**config.mk**
```make
export PLATFORM = asap7
export DESIGN_NAME = modulo_controle_jogo
export DESIGN_NICKNAME = d
export VERILOG_FILES = /design/src/rtl/modulo_controle_jogo.sv
export SDC_FILE = /design/constraint.sdc
export NUM_CORES = 1
export LEC_CHECK = 0
export BUFFER_PORTS_ARGS = -buffer_cell BUFx2_ASAP7_75t_R
export CAP_MARGIN = 15
export CORE_MARGIN = 1
export CORE_UTILIZATION = 40
export CORNER = BC
export DETAILED_ROUTE_END_ITERATION = 16
export PLACE_DENSITY = 0.6
export SYNTH_ARGS = -nofsm -noshare
export SYNTH_HDL_FRONTEND = slang
export SYNTH_SLANG_ARGS = --single-unit
export TNS_END_PERCENT = 10
```
**constraint.sdc**
```tcl
# times in ps, capacitances in fF
create_clock -name clk -period 520 [get_ports clk]
set_input_delay 52 -clock clk [delete_from_list [all_inputs] [get_ports clk]]
set_output_delay 52 -clock clk [all_outputs]
set_load 2 [all_outputs]
```
**src/rtl/modulo_controle_jogo.sv**
```systemverilog
// Game controller for the grid-attack game.
// The raw fire button is synchronized and debounced, and each debounced press
// becomes a one-cycle press event. That event drives the game FSM
// (SETUP -> ATTACK -> WIN/LOSE -> SETUP), which tracks the remaining shots,
// the confirmed hits and the cells already attacked in the current game.
module modulo_controle_jogo #(
   parameter int DEBOUNCE_CYCLES = 500000,
   parameter int MAX_SHOTS       = 12,
   parameter int TARGET_HITS     = 3
) (
   input  logic       clk,
   input  logic       clr,
   input  logic       btn_n,
   input  logic [5:0] sw_coord,
   input  logic       hit_in,
   output logic [1:0] hh1,
   output logic [5:0] hh2,
   output logic       fire_pulse,
   output logic [3:0] shots_left,
   output logic [2:0] hits
);

   localparam int CNT_W = (DEBOUNCE_CYCLES > 1) ? $clog2(DEBOUNCE_CYCLES) : 1;
   localparam logic [CNT_W-1:0] CNT_LAST   = CNT_W'(DEBOUNCE_CYCLES - 1);
   localparam logic [3:0]       SHOTS_INIT = 4'(MAX_SHOTS);
   localparam logic [2:0]       HITS_GOAL  = 3'(TARGET_HITS);

   // hh1 carries the state encoding directly, so the enum values are the status codes
   typedef enum logic [1:0] {
      ST_SETUP  = 2'b00,
      ST_ATTACK = 2'b01,
      ST_WIN    = 2'b10,
      ST_LOSE   = 2'b11
   } state_t;

   state_t           state;
   logic [1:0]       sync_ff;
   logic             btn_sync;
   logic             db_level;   // debounced button level, 1 = released
   logic [CNT_W-1:0] db_cnt;
   logic             press_evt;
   logic [34:0]      shot_map;

   logic [2:0]  row, col;
   logic        coord_ok;
   logic [5:0]  cell_idx;
   logic [34:0] cell_bit;
   logic        already_shot;
   logic [3:0]  shots_dec;
   logic [2:0]  hits_nxt;

   // Two-flop synchronizer; it resets to the released level so a held button is seen as a new press
   always_ff @(posedge clk or posedge clr) begin
      if (clr) sync_ff <= 2'b11;
      else     sync_ff <= {sync_ff[0], btn_n};
   end

   assign btn_sync = sync_ff[1];

   // Debouncer: accept a level change only after it has been stable for DEBOUNCE_CYCLES cycles;
   // only the released->pressed flip raises the one-cycle press event
   always_ff @(posedge clk or posedge clr) begin
      if (clr) begin
         db_level  <= 1'b1;
         db_cnt    <= '0;
         press_evt <= 1'b0;
      end else begin
         press_evt <= 1'b0;
         if (btn_sync == db_level) begin
            db_cnt <= '0;
         end else if (db_cnt == CNT_LAST) begin
            db_level  <= btn_sync;
            db_cnt    <= '0;
            press_evt <= ~btn_sync;
         end else begin
            db_cnt <= db_cnt + 1'b1;
         end
      end
   end

   // Coordinate decode and the next counter values of a candidate shot
   assign row          = sw_coord[5:3];
   assign col          = sw_coord[2:0];
   assign coord_ok     = (row <= 3'd6) && (col <= 3'd4);
   assign cell_idx     = 6'({row, 2'b00}) + 6'(row) + 6'(col);
   assign cell_bit     = 35'd1 << cell_idx;   // out-of-grid indices shift out to zero
   assign already_shot = |(shot_map & cell_bit);
   assign shots_dec    = (shots_left != 4'd0) ? shots_left - 4'd1 : 4'd0;
   assign hits_nxt     = (hit_in && (hits < HITS_GOAL)) ? hits + 3'd1 : hits;

   // Game FSM with registered outputs. A press is refused while a strobe is still high,
   // so fire_pulse can never be asserted in two consecutive cycles.
   always_ff @(posedge clk or posedge clr) begin
      if (clr) begin
         state      <= ST_SETUP;
         hh2        <= 6'd0;
         fire_pulse <= 1'b0;
         shots_left <= SHOTS_INIT;
         hits       <= 3'd0;
         shot_map   <= 35'd0;
      end else begin
         fire_pulse <= 1'b0;
         if (press_evt && !fire_pulse) begin
            case (state)
               ST_SETUP: begin
                  // setup press selects the preset through hh2, so it is not range-checked
                  hh2        <= sw_coord;
                  fire_pulse <= 1'b1;
                  state      <= ST_ATTACK;
               end
               ST_ATTACK: begin
                  if (coord_ok && !already_shot) begin
                     hh2        <= sw_coord;
                     fire_pulse <= 1'b1;
                     shot_map   <= shot_map | cell_bit;
                     shots_left <= shots_dec;
                     hits       <= hits_nxt;
                     // a win is tested first, so a winning last shot ends as WIN
                     if (hits_nxt == HITS_GOAL)  state <= ST_WIN;
                     else if (shots_dec == 4'd0) state <= ST_LOSE;
                  end
               end
               default: begin
                  state      <= ST_SETUP;
                  shots_left <= SHOTS_INIT;
                  hits       <= 3'd0;
                  shot_map   <= 35'd0;
               end
            endcase
         end
      end
   end

   assign hh1 = state;

endmodule

```
# Word level (Yosys, flattened, before mapping)
# Cells that the tools add are included.
# W data, S select, Z words.
[classes]
reduce_logical = 15
bitwise_logic = 5
n_eq_ne = 6
magnitude_cmp = 3
shift = 1
n_mux = 21
n_addsub = 5
[op_table]
columns = ["op", "count"]
rows = [
  ["$pmux W35 S2", 1],
  ["$mux W19", 2],
  ["$and A35 B35 Y35", 1],
  ["$mux W35", 1],
  ["$or A35 B35 Y35", 1],
  ["$reduce_or A35 Y1", 1],
  ["$shl A1 B6 Y35 const A", 1],
  ["$add A19 B1 Y19 const B", 1],
  ["$eq A19 B19 Y1 const B", 1],
  ["$pmux W6 S2", 1],
  ["$reduce_and A3 Y1", 3],
  ["$mux W4", 2],
  ["$pmux W4 S2", 1],
  ["$add A5 B3 Y6", 1],
  ["$add A6 B3 Y6", 1],
  ["$le A3 B3 Y1 const B", 2],
  ["$mux W2", 3],
  ["$mux W3", 2],
  ["$mux W6", 1],
  ["$pmux W3 S2", 1],
  ["$logic_and A1 B1 Y1", 4],
  ["$logic_not A4 Y1", 1],
  ["$mux W1", 4],
  ["$pmux W2 S2", 1],
  ["other kinds (15)", 18],
]
[word_totals]
word_cells = 66
regBits = 74

# Longest topological paths before layout
# Gate-level depths: netlist of the first run.
[depth]
depth_word = 10
ltp_mapped = 13
mapped_depth_nobuf = 10

# Worst setup path before layout of the first run
# OpenSTA, ideal clock, no wires.
[synth_timing]
path_kind = "input-to-reg"
from = "input sw_coord[5]"
to = "register shot_map[12]"
t_required_ps = 505.1
t_arrival_ps = 383.7
setup_slack_ps = 121.5
cell_stages = 11
setup_time_ps = 14.9
path_cell_list = "BUFx2 -> INVx1 -> FAx1 -> AND3x1 -> AO21x2 -> OR3x2 -> OA211x2 -> AOI221x1 -> AND3x2 -> AND4x1 -> AO22x1"
[synth_between]
elab_chain_len = 9
[synth_rtl]
columns = ["item", "line", "source"]
rows = [
  ["start: declaration", "14", "input logic [5:0] sw_coord,"],
  ["$add A5 B3 Y6", "85", "assign cell_idx = 6'({row, 2'b00}) + 6'(row) + 6'(col);"],
  ["$add A6 B3 Y6", "85", ""],
  ["$shl A1 B6 Y35", "86", "assign cell_bit = 35'd1 << cell_idx;"],
  ["$and A35 B35 Y35", "87", "assign already_shot = |(shot_map & cell_bit);"],
  ["$reduce_or A35 Y1", "87", ""],
  ["$logic_not A1 Y1", "112", "if (coord_ok && !already_shot) begin"],
  ["$logic_and A1 B1 Y1", "112", ""],
  ["$ne A2 B2 Y1 (no line)", "-", ""],
  ["$reduce_and A3 Y1 (no line)", "-", ""],
  ["end signal: assignment", "115", "shot_map <= shot_map | cell_bit;"],
  ["end: declaration", "42", "logic [34:0] shot_map;"],
]
# Parallel ways exist; a longest one is shown, timed or not. The select of a mux whose other input is x is not followed.
# A chain may end at the register's enable or synchronous reset.

# Final worst setup path of the first run
# Ends and elaborated chain as after synthesis.

==> reports/summary.txt, run 1 <==
Status = finished clean
Site Rows = 46
Mapped Cells = 441
Crit-path cells = BUFx2, INVx1, FAx1, AND3x1, AO21x2, OR3x2, AND2x2, AOI221x1, AND3x2, AND4x1, AO22x1
RePlAce Congestion = 0.569
Core footprint = 155 sq um
Global-route wire length before repair = 2120 um
Vias in the first global route = 4213
Vias post-DR = 4547
H-tree levels = 3
M3 wire length = 669 um
CP Launch Type = input pin
Setup Viol. Count Final = 0
M4 WL = 86 um
Sw power = 0.000130 W
Worst-path fanout max = 10
Antenna cells = 0
Fin nets = 550
CP endpoint kind = flip-flop
IR drop worst, VDD = 0.00185 V
Arr. time, crit path = 425 ps
CP Data Required Time = 554 ps
Sum of negative setup slack = 0 ps
Main combinational cell family by area after synthesis = simple AND/OR/NAND/NOR gates
Clock Pin Slew Worst Setup and Hold Paths = 19 ps
Clock Tree Buf Depth = 2
Synth Cell Area = 62.8 sq um
Leak = 36.1 nW
RSZ-0062 raised after global routing = no
Count leader, synth = DFFASRHQNx1
DRT Pass-1 Iters = 4
Top Ports = 26
Via density = 7.17
Syn. warnings = 1
Slew @ Worst Pin = 195 ps
Pin count of the biggest net entering global routing = 57
Crit path largest cell delay = 86 ps
Synthesis-stage register bit count = 74
DRC = 0
WL per Instance = 2.06 um
Compound-Gate Fraction of Synth Area = 0.214
Area share of fa/ha/maj cells after synthesis = 0.00650
Final period utilization = 0.753
Slowest cell on the critical path = FAx1
Num Clock Sinks = 74
Simple-Gate Fraction of Synth Area = 0.234
Most used DFF post-synth = DFFASRHQNx1
Clock power frac = 0.417
Die Area = 211 sq um
Max-slew violations = 0
Final ANT Viol Nets = 0
Pwr dens = 4810 nW/um^2
Grt total ovfl = 0
XOR/XNOR Fraction of Synth Area = 0.0283
Worst Hold Class = input pin to flip-flop
M2 WL = 525 um
Leading area contributor after synthesis = DFFASRHQNx1
Register area share after synthesis = 0.447
FFs w/ async S/R, synth = 1.00
Final hold violations = 0
Syn Area/Cell = 0.142 sq um
Synth area leaders = DFFASRHQNx1 45%, AND3x1 6.0%, INVx1 5.1%, AND2x2 3.9%, AO32x1 3.7%
Chip height = 14.5 um
Area Overhead vs Synth = 13.3%
Internal = 0.000212 W
Fillers = 787
DIE WIDTH = 14.5 um
Synth top cells by count = 74 x DFFASRHQNx1, 73 x INVx1, 43 x AND3x1
DP Wirelength = 953 um
Routed WL = 1310 um
Fin crit period = 392 ps
Max Cap Viol = 0
Flop pwr share = 0.387
Setup repair bufs after CTS = 0
CTS Buf Count = 9
Port bufs = 25
Post-synth top area share = 0.447
Tot GR Track Use = 0.0785
Clock root cell = BUFx4
Max_slew headroom = 0.392
Critical path type = input pin to flip-flop
Post-Route Skew = 3.93 ps
Final Core Density = 0.459
Netlist cell types = 43
Initial DRC Count = 217
Starting Density = 0.405
CTS tree = built
Fmax = 2.55 GHz
Logic pwr share = 0.195
Sw Share = 0.381
Share of layout cells above drive strength 1 = 0.238
Skew-Pair Late Insertion Delay = 48 ps
==> per-stage QoR <==
stage / power (W) / cells / instance area (sq um) / hold WS, ps / setup WS, ps
floorplan: 0.000194 / 514 / 66.0 / 30.8 / 121
global placement: 0.000202 / 618 / 69.4 / 31.2 / 90.9
detailed placement: 0.000202 / 618 / 69.4 / 31.2 / 86.3
CTS: 0.000344 / 634 / 71.1 / 11.1 / 136
global route: 0.000353 / 634 / 71.1 / 9.02 / 120
finish: 0.000342 / 634 / 71.1 / 12.5 / 128
==> registers in the layout (all words and copies together) (netlist names) <==
| register | flops |
|---|---|
| sync_ff | 2 |
| shot_map | 35 |
| hh2 | 6 |
| shots_left | 4 |
| fire_pulse | 1 |
| hits | 3 |
| hh1 | 2 |
| db_level | 1 |
| press_evt | 1 |
| db_cnt | 19 |
==> final timing paths <==
path | start | endpoint | slack [ps] | cells after the start
min | btn_n | sync_ff[0] | 12 | 2
max in group asynchronous | clr | shots_left[3] | 369 | 3
max reg2reg | db_cnt[0] | db_cnt[17] | 205 | 8
min reg2reg | sync_ff[0] | sync_ff[1] | 32 | 1
max | sw_coord[5] | shot_map[12] | 128 | 11
min in group asynchronous | clr | db_cnt[13] | 40 | 2
==> layout by cell type (no fill, tap or decap), types with 4 or more instances in the layout <==
master / n
AND3x2: 4
OR3x2: 4
XOR2x2: 7
AOI211x1: 7
INVx4: 4
AO22x1: 16
INVx1: 72
AND4x1: 6
BUFx4: 9
OAI22x1: 7
NAND2x1: 22
OA211x2: 13
BUFx2: 26
AND3x1: 43
TIEHIx1: 74
OAI21x1: 5
DFFASRHQNx1: 74
OA21x2: 8
OR4x1: 9
AO21x1: 17
OR3x1: 12
AND2x2: 28
NOR2x1: 8
OR2x2: 12
AO32x1: 20
==> critical path: cells and delay by family <==
family / cells / cell delay [ps]
simple gates: 5 / 168
fa+ha+maj: 1 / 86
compound gates: 3 / 75
buf+inv: 2 / 37
==> routing by layer <==
layer	vias up	part of all wire	global-route usage
M3	234	0.51	0.159
M5	0	0.021	0.0239
M2	2614	0.40	0.185
M4	22	0.066	0.0139
M1	1677	-	-
M6	0	0	0
M7	-	0	0
==> area by class of cell <==
cell class              count  area, sq um  area share
tie cells                  74         3.24      0.0455
flip-flops and latches     74         28.1       0.395
well taps                  92         2.68      0.0377
repair buffers             27         1.98      0.0279
multi-input cells         279         30.3       0.427
clock inverters             5        0.452     0.00636
inverters                  73         3.21      0.0451
clock buffers              10         1.15      0.0162
==> kinds of logic (layout without fill, tap and decap cells) <==
kind of cell / after synthesis / after routing
compound gates: 108 / 108
buf+inv: 87 / 115
other cells: 1 / 74
xor+xnor: 11 / 11
fa+ha+maj: 2 / 2
flops: 74 / 74
simple gates: 158 / 158
==> repair_timing <==
item | in CTS | in global routing
resized for setup | 0 | 0
hold endpoints to repair | 1 | 0
hold buffers | 1 | 0
==> power groups by stage <==
stage                     logic [W]  registers (W)  clock network, W
after floorplan           0.0000573       0.000137                 0
after detailed placement  0.0000655       0.000136                 0
after global routing      0.0000700       0.000132          0.000151
after CTS                 0.0000660       0.000132          0.000146
after global placement    0.0000655       0.000136                 0
final                     0.0000668       0.000132          0.000143
No activity file was read; power rests on OpenSTA's default activity.
==> inputs of run 2 (changes only) <==
- clock period: 520 -> 390 ps (I/O delays scaled with it)
==> run 2 against run 1 <==
Non-clock buffer count up 7. Core utilization up 0.67 points. Hold slack worse by 0.98 ps. Critical path depth unchanged. Clock power up 48%. Final area up 1.5%. Worst setup slack worse by 110 ps. Critical path type unchanged. Largest cell class unchanged. Highest routed layer unchanged.
==> reports/summary.txt, run 2 (synthesis results as in run 1) <==
Vias in the first global route = 4057 (was 4213)
Largest Register = shot_map (unchanged)
DP Wirelength = 928 um (was 953 um)
Final period utilization = 0.944
Clock root cell = BUFx4 (unchanged)
Site Rows = 46 (unchanged)
Tot GR Track Use = 0.0752 (was 0.0785)
Num Clock Sinks = 74 (unchanged)
M4 WL = 96 um (was 86 um)
Via density = 7.19 (was 7.17)
Max Used Layer = M5 (unchanged)
Share of layout cells above drive strength 1 = 0.249 (was 0.238)
Critical path type = input pin to flip-flop (unchanged)
Skew-Pair Late Insertion Delay = 49 ps (was 48 ps)
RSZ-0062 raised after global routing = no (unchanged)
Placed Area = 69.9 sq um (was 69.4 sq um)
Sw Share = 0.365 (was 0.381)
Max Cap Viol = 0 (unchanged)
DRC = 0 (unchanged)
Cells after DPL = 624 (was 618)
Vias post-DR = 4614 (was 4547)
Global-route wire length before repair = 2020 um (was 2120 um)
Commonest non-fill, non-tap cells in the layout = 74 x DFFASRHQNx1, 74 x TIEHIx1, 72 x INVx1, 43 x AND3x1 (was 74 x DFFASRHQNx1, 74 x TIEHIx1, 72 x INVx1, 43 x AND3x1, 28 x AND2x2)
Leak = 36.8 nW (was 36.1 nW)
WL per Instance = 2.01 um (was 2.06 um)
Final hold violations = 0 (unchanged)
Number of flip-flops in the largest register = 35 (unchanged)
Antenna cells = 0 (unchanged)
Clock power frac = 0.439 (was 0.417)
Pin count of the biggest net entering global routing = 49 (was 57)
Area Overhead vs Synth = 14.9% (was 13.3%)
Fin nets = 557 (was 550)
DIE WIDTH = 14.5 um (unchanged)
Logic pwr share = 0.192 (was 0.195)
H-tree levels = 3 (unchanged)
Top Ports = 26 (unchanged)
Sum of negative setup slack = 0 ps (unchanged)
Largest regs = shot_map (35), db_cnt (19), hh2 (6) (unchanged)
M2 WL = 510 um (was 525 um)
Fin cells = 642 (was 634)
CP Launch Type = input pin (unchanged)
Routed WL = 1290 um (was 1310 um)
Fin crit period = 368 ps
Initial DRC Count = 195 (was 217)
Reg-to-reg slack, setup = 74 ps (was 205 ps)
CP Data Required Time = 423 ps (was 554 ps)
Worst-path fanout max = 10 (unchanged)
Fmax = 2.72 GHz
Final ANT Viol Nets = 0 (unchanged)
Sw power = 0.000175 W (was 0.000130 W)
M3 wire length = 653 um (was 669 um)
Post-Route Skew = 4.03 ps (was 3.93 ps)
Die Area = 211 sq um (unchanged)
Worst Hold Class = input pin to flip-flop (unchanged)
Slew @ Worst Pin = 185 ps (was 195 ps)
Core footprint = 155 sq um (unchanged)
CTS Buf Count = 9 (unchanged)
Clock Tree Buf Depth = 2 (unchanged)
Status = finished clean (unchanged)
Fillers = 791 (was 787)
Starting Density = 0.405 (unchanged)
# hold bufs at CTS = 2 (was 1)
Flop pwr share = 0.369 (was 0.387)
Pwr dens = 6640 nW/um^2 (was 4810 nW/um^2)
Max-slew violations = 0 (unchanged)
CP endpoint kind = flip-flop (unchanged)
Chip height = 14.5 um (unchanged)
Post-layout instance area = 72.1 sq um (was 71.1 sq um)
Internal = 0.000304 W (was 0.000212 W)
Setup Viol. Count Final = 0 (unchanged)
DRT Pass-1 Iters = 4 (unchanged)
Setup repair bufs after CTS = 0 (unchanged)
Arr. time, crit path = 401 ps (was 425 ps)
Clock Pin Slew Worst Setup and Hold Paths = 18 ps (was 19 ps)
IR drop worst, VDD = 0.00174 V (was 0.00185 V)
RePlAce Congestion = 0.594 (was 0.569)
Max_slew headroom = 0.421 (was 0.392)
CTS resizes = 0 (unchanged)
Grt total ovfl = 0 (unchanged)
Port bufs = 25 (unchanged)
CTS tree = built (unchanged)
-- run 2: cell count changes in the layout (fill, tap and decap cells not counted), sizes merged --
cell     previous run  this run
CKINVDC             0         1
BUF                37        46
INV                78        76
-- run 2: worst max-delay path, cell delays in order --
cell and delay [ps]:
BUFx2 12, INVx1 14, FAx1 85, AND3x1 28, AO21x2 26, OR3x2 35, AND2x2 28, AOI221x1 27
AND3x2 35, AND4x1 42, AO22x1 24
-- run 2: worst paths after layout --
kind	start	depth (start not counted)	to
setup / recovery	sw_coord[3]	11	shot_map[6]
hold / removal	btn_n	3	sync_ff[0]
setup reg to reg	db_cnt[0]	8	db_cnt[17]
hold reg to reg	sync_ff[0]	1	sync_ff[1]
max in group asynchronous	clr	3	shot_map[8]
min in group asynchronous	clr	2	db_cnt[16]
-- run 2: power groups by stage --
stage	registers (W)	clock network [W]	logic (W)
finish	0.000177	0.000211	0.0000920
global route	0.000177	0.000223	0.0000958
CTS	0.000177	0.000214	0.0000909
detailed placement	0.000182	0	0.0000901
global placement	0.000182	0	0.0000903
floorplan	0.000182	0	0.0000764
-- run 2: through the flow --
stage	hold WS [ps]	total power, W	setup slack [ps]	util
CTS	10.0	0.000481	29.3	0.466
floorplan	29.0	0.000259	4.47	-
detailed placement	32.6	0.000272	-21.2	0.451
finish	11.5	0.000479	21.8	0.466
global route	8.85	0.000495	18.1	0.466
global placement	31.9	0.000272	-18.3	0.451
-- run 2: layout make-up --
class	instances	area, sq um	area share
Multi-Input combinational cell	279	30.3	0.420
Sequential cell	74	28.1	0.389
Tie cell	74	3.24	0.0449
Inverter	73	3.21	0.0445
Tap cell	92	2.68	0.0372
Timing Repair Buffer	34	2.58	0.0358
Clock buffer	12	1.46	0.0202
Clock inverter	4	0.583	0.00809
-- run 2: layer usage --
layer,vias up,track usage
M7,-,0
M6,0,0
M5,0,0.0247
M4,28,0.0146
M3,254,0.149
M2,2640,0.178
M1,1692,-
==> inputs of run 3 (changes only) <==
- ABC_AREA: unset -> 1
==> run 3 against run 2 <==
Sequential share of layout area shrank 9.7 points. Critical path depth grew 8. First-iteration DRC count shrank 30%. Worst setup slack gained 18 ps. Synthesized cell count grew 48%. Clock skew shrank 0.71 ps. Sequential power shrank 11%. Critical path type unchanged. Critical endpoint is now shot_map[2]. Highest routed layer unchanged.
==> reports/summary.txt, run 3 <==
Clock Pin Slew Worst Setup and Hold Paths = 20 ps (was 18 ps)
Core footprint = 214 sq um (was 155 sq um)
Via density = 6.58 (was 7.19)
CP Launch Type = input pin (unchanged)
Hold Crit Start = btn_n (unchanged)
Leak = 50.8 nW (was 36.8 nW)
Register area = 28.1 sq um (unchanged)
Logic pwr share = 0.219 (was 0.192)
Worst Hold Class = input pin to flip-flop (unchanged)
CP Data Required Time = 424 ps (was 423 ps)
DRC = 0 (unchanged)
Chip height = 16.8 um (was 14.5 um)
Most used DFF post-synth = DFFASRHQNx1 (unchanged)
Max-slew violations = 0 (unchanged)
Die Area = 281 sq um (was 211 sq um)
Antenna cells = 0 (unchanged)
Final ANT Viol Nets = 0 (unchanged)
Post-synth top area share = 0.322 (was 0.447)
Tot GR Track Use = 0.0731 (was 0.0752)
DP Wirelength = 1170 um (was 928 um)
Sum of negative setup slack = 0 ps (unchanged)
Max_slew headroom = 0.398 (was 0.421)
Pwr dens = 4940 nW/um^2 (was 6640 nW/um^2)
Fin crit period = 351 ps (was 368 ps)
Largest regs = shot_map (35), db_cnt (19), hh2 (6) (unchanged)
CP endpoint kind = flip-flop (unchanged)
Worst-path fanout max = 19 (was 10)
DIE WIDTH = 16.8 um (was 14.5 um)
Reg-to-Reg Start = db_cnt[0] (unchanged)
Fin nets = 769 (was 557)
Synthesis-stage register bit count = 74 (unchanged)
Clock Tree Buf Depth = 2 (unchanged)
Starting Density = 0.406 (was 0.405)
R2R depth = 13 (was 8)
Hold depth = 3 (unchanged)
Skew-Pair Late Insertion Delay = 49 ps (about the same)
Reg-to-reg slack, setup = 107 ps (was 74 ps)
Share of layout cells above drive strength 1 = 0.227 (was 0.249)
Main combinational cell family by area after synthesis = simple AND/OR/NAND/NOR gates (unchanged)
Sw power = 0.000188 W (was 0.000175 W)
Crit path from = sw_coord[3] (unchanged)
Clock power frac = 0.448 (was 0.439)
Number of flip-flops in the largest register = 35 (unchanged)
FF-to-FF End = db_cnt[17] (unchanged)
H-tree levels = 3 (unchanged)
CTS resizes = 0 (unchanged)
Grt total ovfl = 0 (unchanged)
Vias in the first global route = 5439 (was 4057)
IR drop worst, VDD = 0.00260 V (was 0.00174 V)
Site Rows = 54 (was 46)
CTS Buf Count = 9 (unchanged)
Arr. time, crit path = 385 ps (was 401 ps)
Global-route wire length before repair = 2690 um (was 2020 um)
Routed WL = 1630 um (was 1290 um)
Synth top cells by count = 100 x INVx1, 75 x NAND3x1, 74 x DFFASRHQNx1 (was 74 x DFFASRHQNx1, 73 x INVx1, 43 x AND3x1)
WL per Instance = 1.87 um (was 2.01 um)
FFs w/ async S/R, synth = 1.00 (unchanged)
Slew @ Worst Pin = 193 ps (was 185 ps)
Initial DRC Count = 136 (was 195)
Combined area of the multi-input logic cells = 50.8 sq um (was 30.3 sq um)
Netlist cell types = 30 (was 43)
Final period utilization = 0.899 (was 0.944)
Post-layout instance area = 96.1 sq um (was 72.1 sq um)
Max Cap Viol = 0 (unchanged)
Setup Viol. Count Final = 0 (unchanged)
Critical path type = input pin to flip-flop (unchanged)
Clock root cell = BUFx4 (unchanged)
Simple-Gate Fraction of Synth Area = 0.415 (was 0.234)
Commonest non-fill, non-tap cells in the layout = 98 x INVx1, 75 x NAND3x1, 74 x DFFASRHQNx1, 74 x TIEHIx1, 70 x NAND2x1 (was 74 x DFFASRHQNx1, 74 x TIEHIx1, 72 x INVx1, 43 x AND3x1)
Area share of fa/ha/maj cells after synthesis = 0.00469 (was 0.00650)
DRT Pass-1 Iters = 3 (was 4)
Post-Route Skew = 3.32 ps (was 4.03 ps)
Vias post-DR = 5720 (was 4614)
Fillers = 1107 (was 791)
Synth Cell Area = 87.0 sq um (was 62.8 sq um)
XOR/XNOR Fraction of Synth Area = 0.0188 (was 0.0283)
Mapped Cells = 652 (was 441)
Port bufs = 25 (unchanged)
Syn. warnings = 1 (unchanged)
Register area share after synthesis = 0.322 (was 0.447)
Area Overhead vs Synth = 10.5% (was 14.9%)
Leading area contributor after synthesis = DFFASRHQNx1 (unchanged)
Top Ports = 26 (unchanged)
Syn Area/Cell = 0.134 sq um (was 0.142 sq um)
RePlAce Congestion = 0.560 (was 0.594)
Setup repair bufs after CTS = 0 (unchanged)
RSZ-0062 raised after global routing = no (unchanged)
Synth area leaders = DFFASRHQNx1 32%, NAND3x1 14%, OAI21x1 7.4%, NAND2x1 7.0%, NAND2x2 6.9% (was DFFASRHQNx1 45%, AND3x1 6.0%, INVx1 5.1%, AND2x2 3.9%, AO32x1 3.7%)
Flop pwr share = 0.333 (was 0.369)
Final hold violations = 0 (unchanged)
# hold bufs at CTS = 2 (unchanged)
Status = finished clean (unchanged)
Internal = 0.000287 W (was 0.000304 W)
Worst setup endpoint = shot_map[2] (was shot_map[6])
Sw Share = 0.395 (was 0.365)
CTS tree = built (unchanged)
Fmax = 2.85 GHz (was 2.72 GHz)
Most common cell after layout, fill and taps aside = INVx1
Pin count of the biggest net entering global routing = 55 (was 49)
Largest Register = shot_map (unchanged)
Placed Area = 94.0 sq um (was 69.9 sq um)
Num Clock Sinks = 74 (unchanged)
Compound-Gate Fraction of Synth Area = 0.145 (was 0.214)
Count leader, synth = INVx1 (was DFFASRHQNx1)
[run 3: changes by cell type after synthesis, moves of 13 or more]
cell     before  now
NAND2x2       1   41
NAND2x1      22   70
OA211x2      13    0
INVx1        73  100
OAI21x1       5   55
AOI21x1       2   19
AO32x1       20    0
NAND3x1       2   75
AND3x1       43   28
AO22x1       16    0
NOR2x1        8   51
[run 3: worst max-delay path, stage by stage]
cell and delay, ps:
BUFx2 12, INVx1 9, FAx1 63, INVx1 18
OR2x2 17, XOR2x2 30, BUFx3 19, AND2x2 22
NAND2x1 12, NOR2x1 12, NOR2x1 10, NAND2x1 12
NOR2x1 9, NAND2x1 10, NOR2x1 13, AOI21x1 16
BUFx6f 25, OAI21x1 14, NAND2x2 13
[run 3: cell type report]
class / instances / share of cell area
Sequential cell: 74 / 0.292
Clock buffer: 11 / 0.0144
Timing Repair Buffer: 51 / 0.0466
Tap cell: 108 / 0.0328
Clock inverter: 4 / 0.00622
Inverter: 101 / 0.0466
Multi-Input combinational cell: 446 / 0.528
Tie cell: 74 / 0.0337
[run 3: power groups by stage]
| stage | clock (W) | combinational (W) | sequential, W |
|---|---|---|---|
| 2_1_floorplan | 0 | 0.0000881 | 0.000163 |
| 6_report | 0.000213 | 0.000104 | 0.000158 |
| 3_5_place_dp | 0 | 0.000103 | 0.000164 |
| 5_1_grt | 0.000223 | 0.000109 | 0.000158 |
| 4_1_cts | 0.000215 | 0.000104 | 0.000158 |
| 3_3_place_gp | 0 | 0.000103 | 0.000163 |
[run 3: per-stage QoR]
stage               setup slack [ps]  hold WS (ps)  instances  total power (W)  utilization
floorplan                      0.173          29.0        725         0.000251            -
global placement               -1.92          32.8        852         0.000266        0.439
detailed placement             -6.13          33.1        852         0.000267        0.439
CTS                             43.8          9.04        869         0.000478        0.449
global route                    26.1          7.59        869         0.000490        0.449
finish                          39.4          10.0        869         0.000475        0.449
[run 3: how the worst min path moves through the flow]
stage | end | slack [ps]
floorplan | sync_ff[0] | 29
global placement | sync_ff[1] | 33
detailed placement | sync_ff[1] | 33
CTS | sync_ff[0] | 9
global route | sync_ff[0] | 8
finish | sync_ff[0] | 10
[run 3: per-layer routing]
| layer | vias to the layer above | wire length, um | GRT usage |
|---|---|---|---|
| M1 | 2194 | - | - |
| M2 | 3257 | 660 | 0.169 |
| M3 | 240 | 848 | 0.155 |
| M4 | 29 | 95 | 0.0156 |
| M5 | 0 | 21 | 0.0135 |
| M6 | 0 | 0 | 0 |
| M7 | - | 0 | 0 |
[run 3: cell families (layout without fill, tap and decap cells)]
group | Yosys count | count (layout)
flip-flops | 74 | 74
AND/OR/NAND/NOR | 318 | 318
AO/OA/AOI/OAI | 116 | 116
buffers and inverters | 131 | 167
other | 1 | 74
adder cells (fa/ha/maj) | 2 | 2
XOR/XNOR | 10 | 10
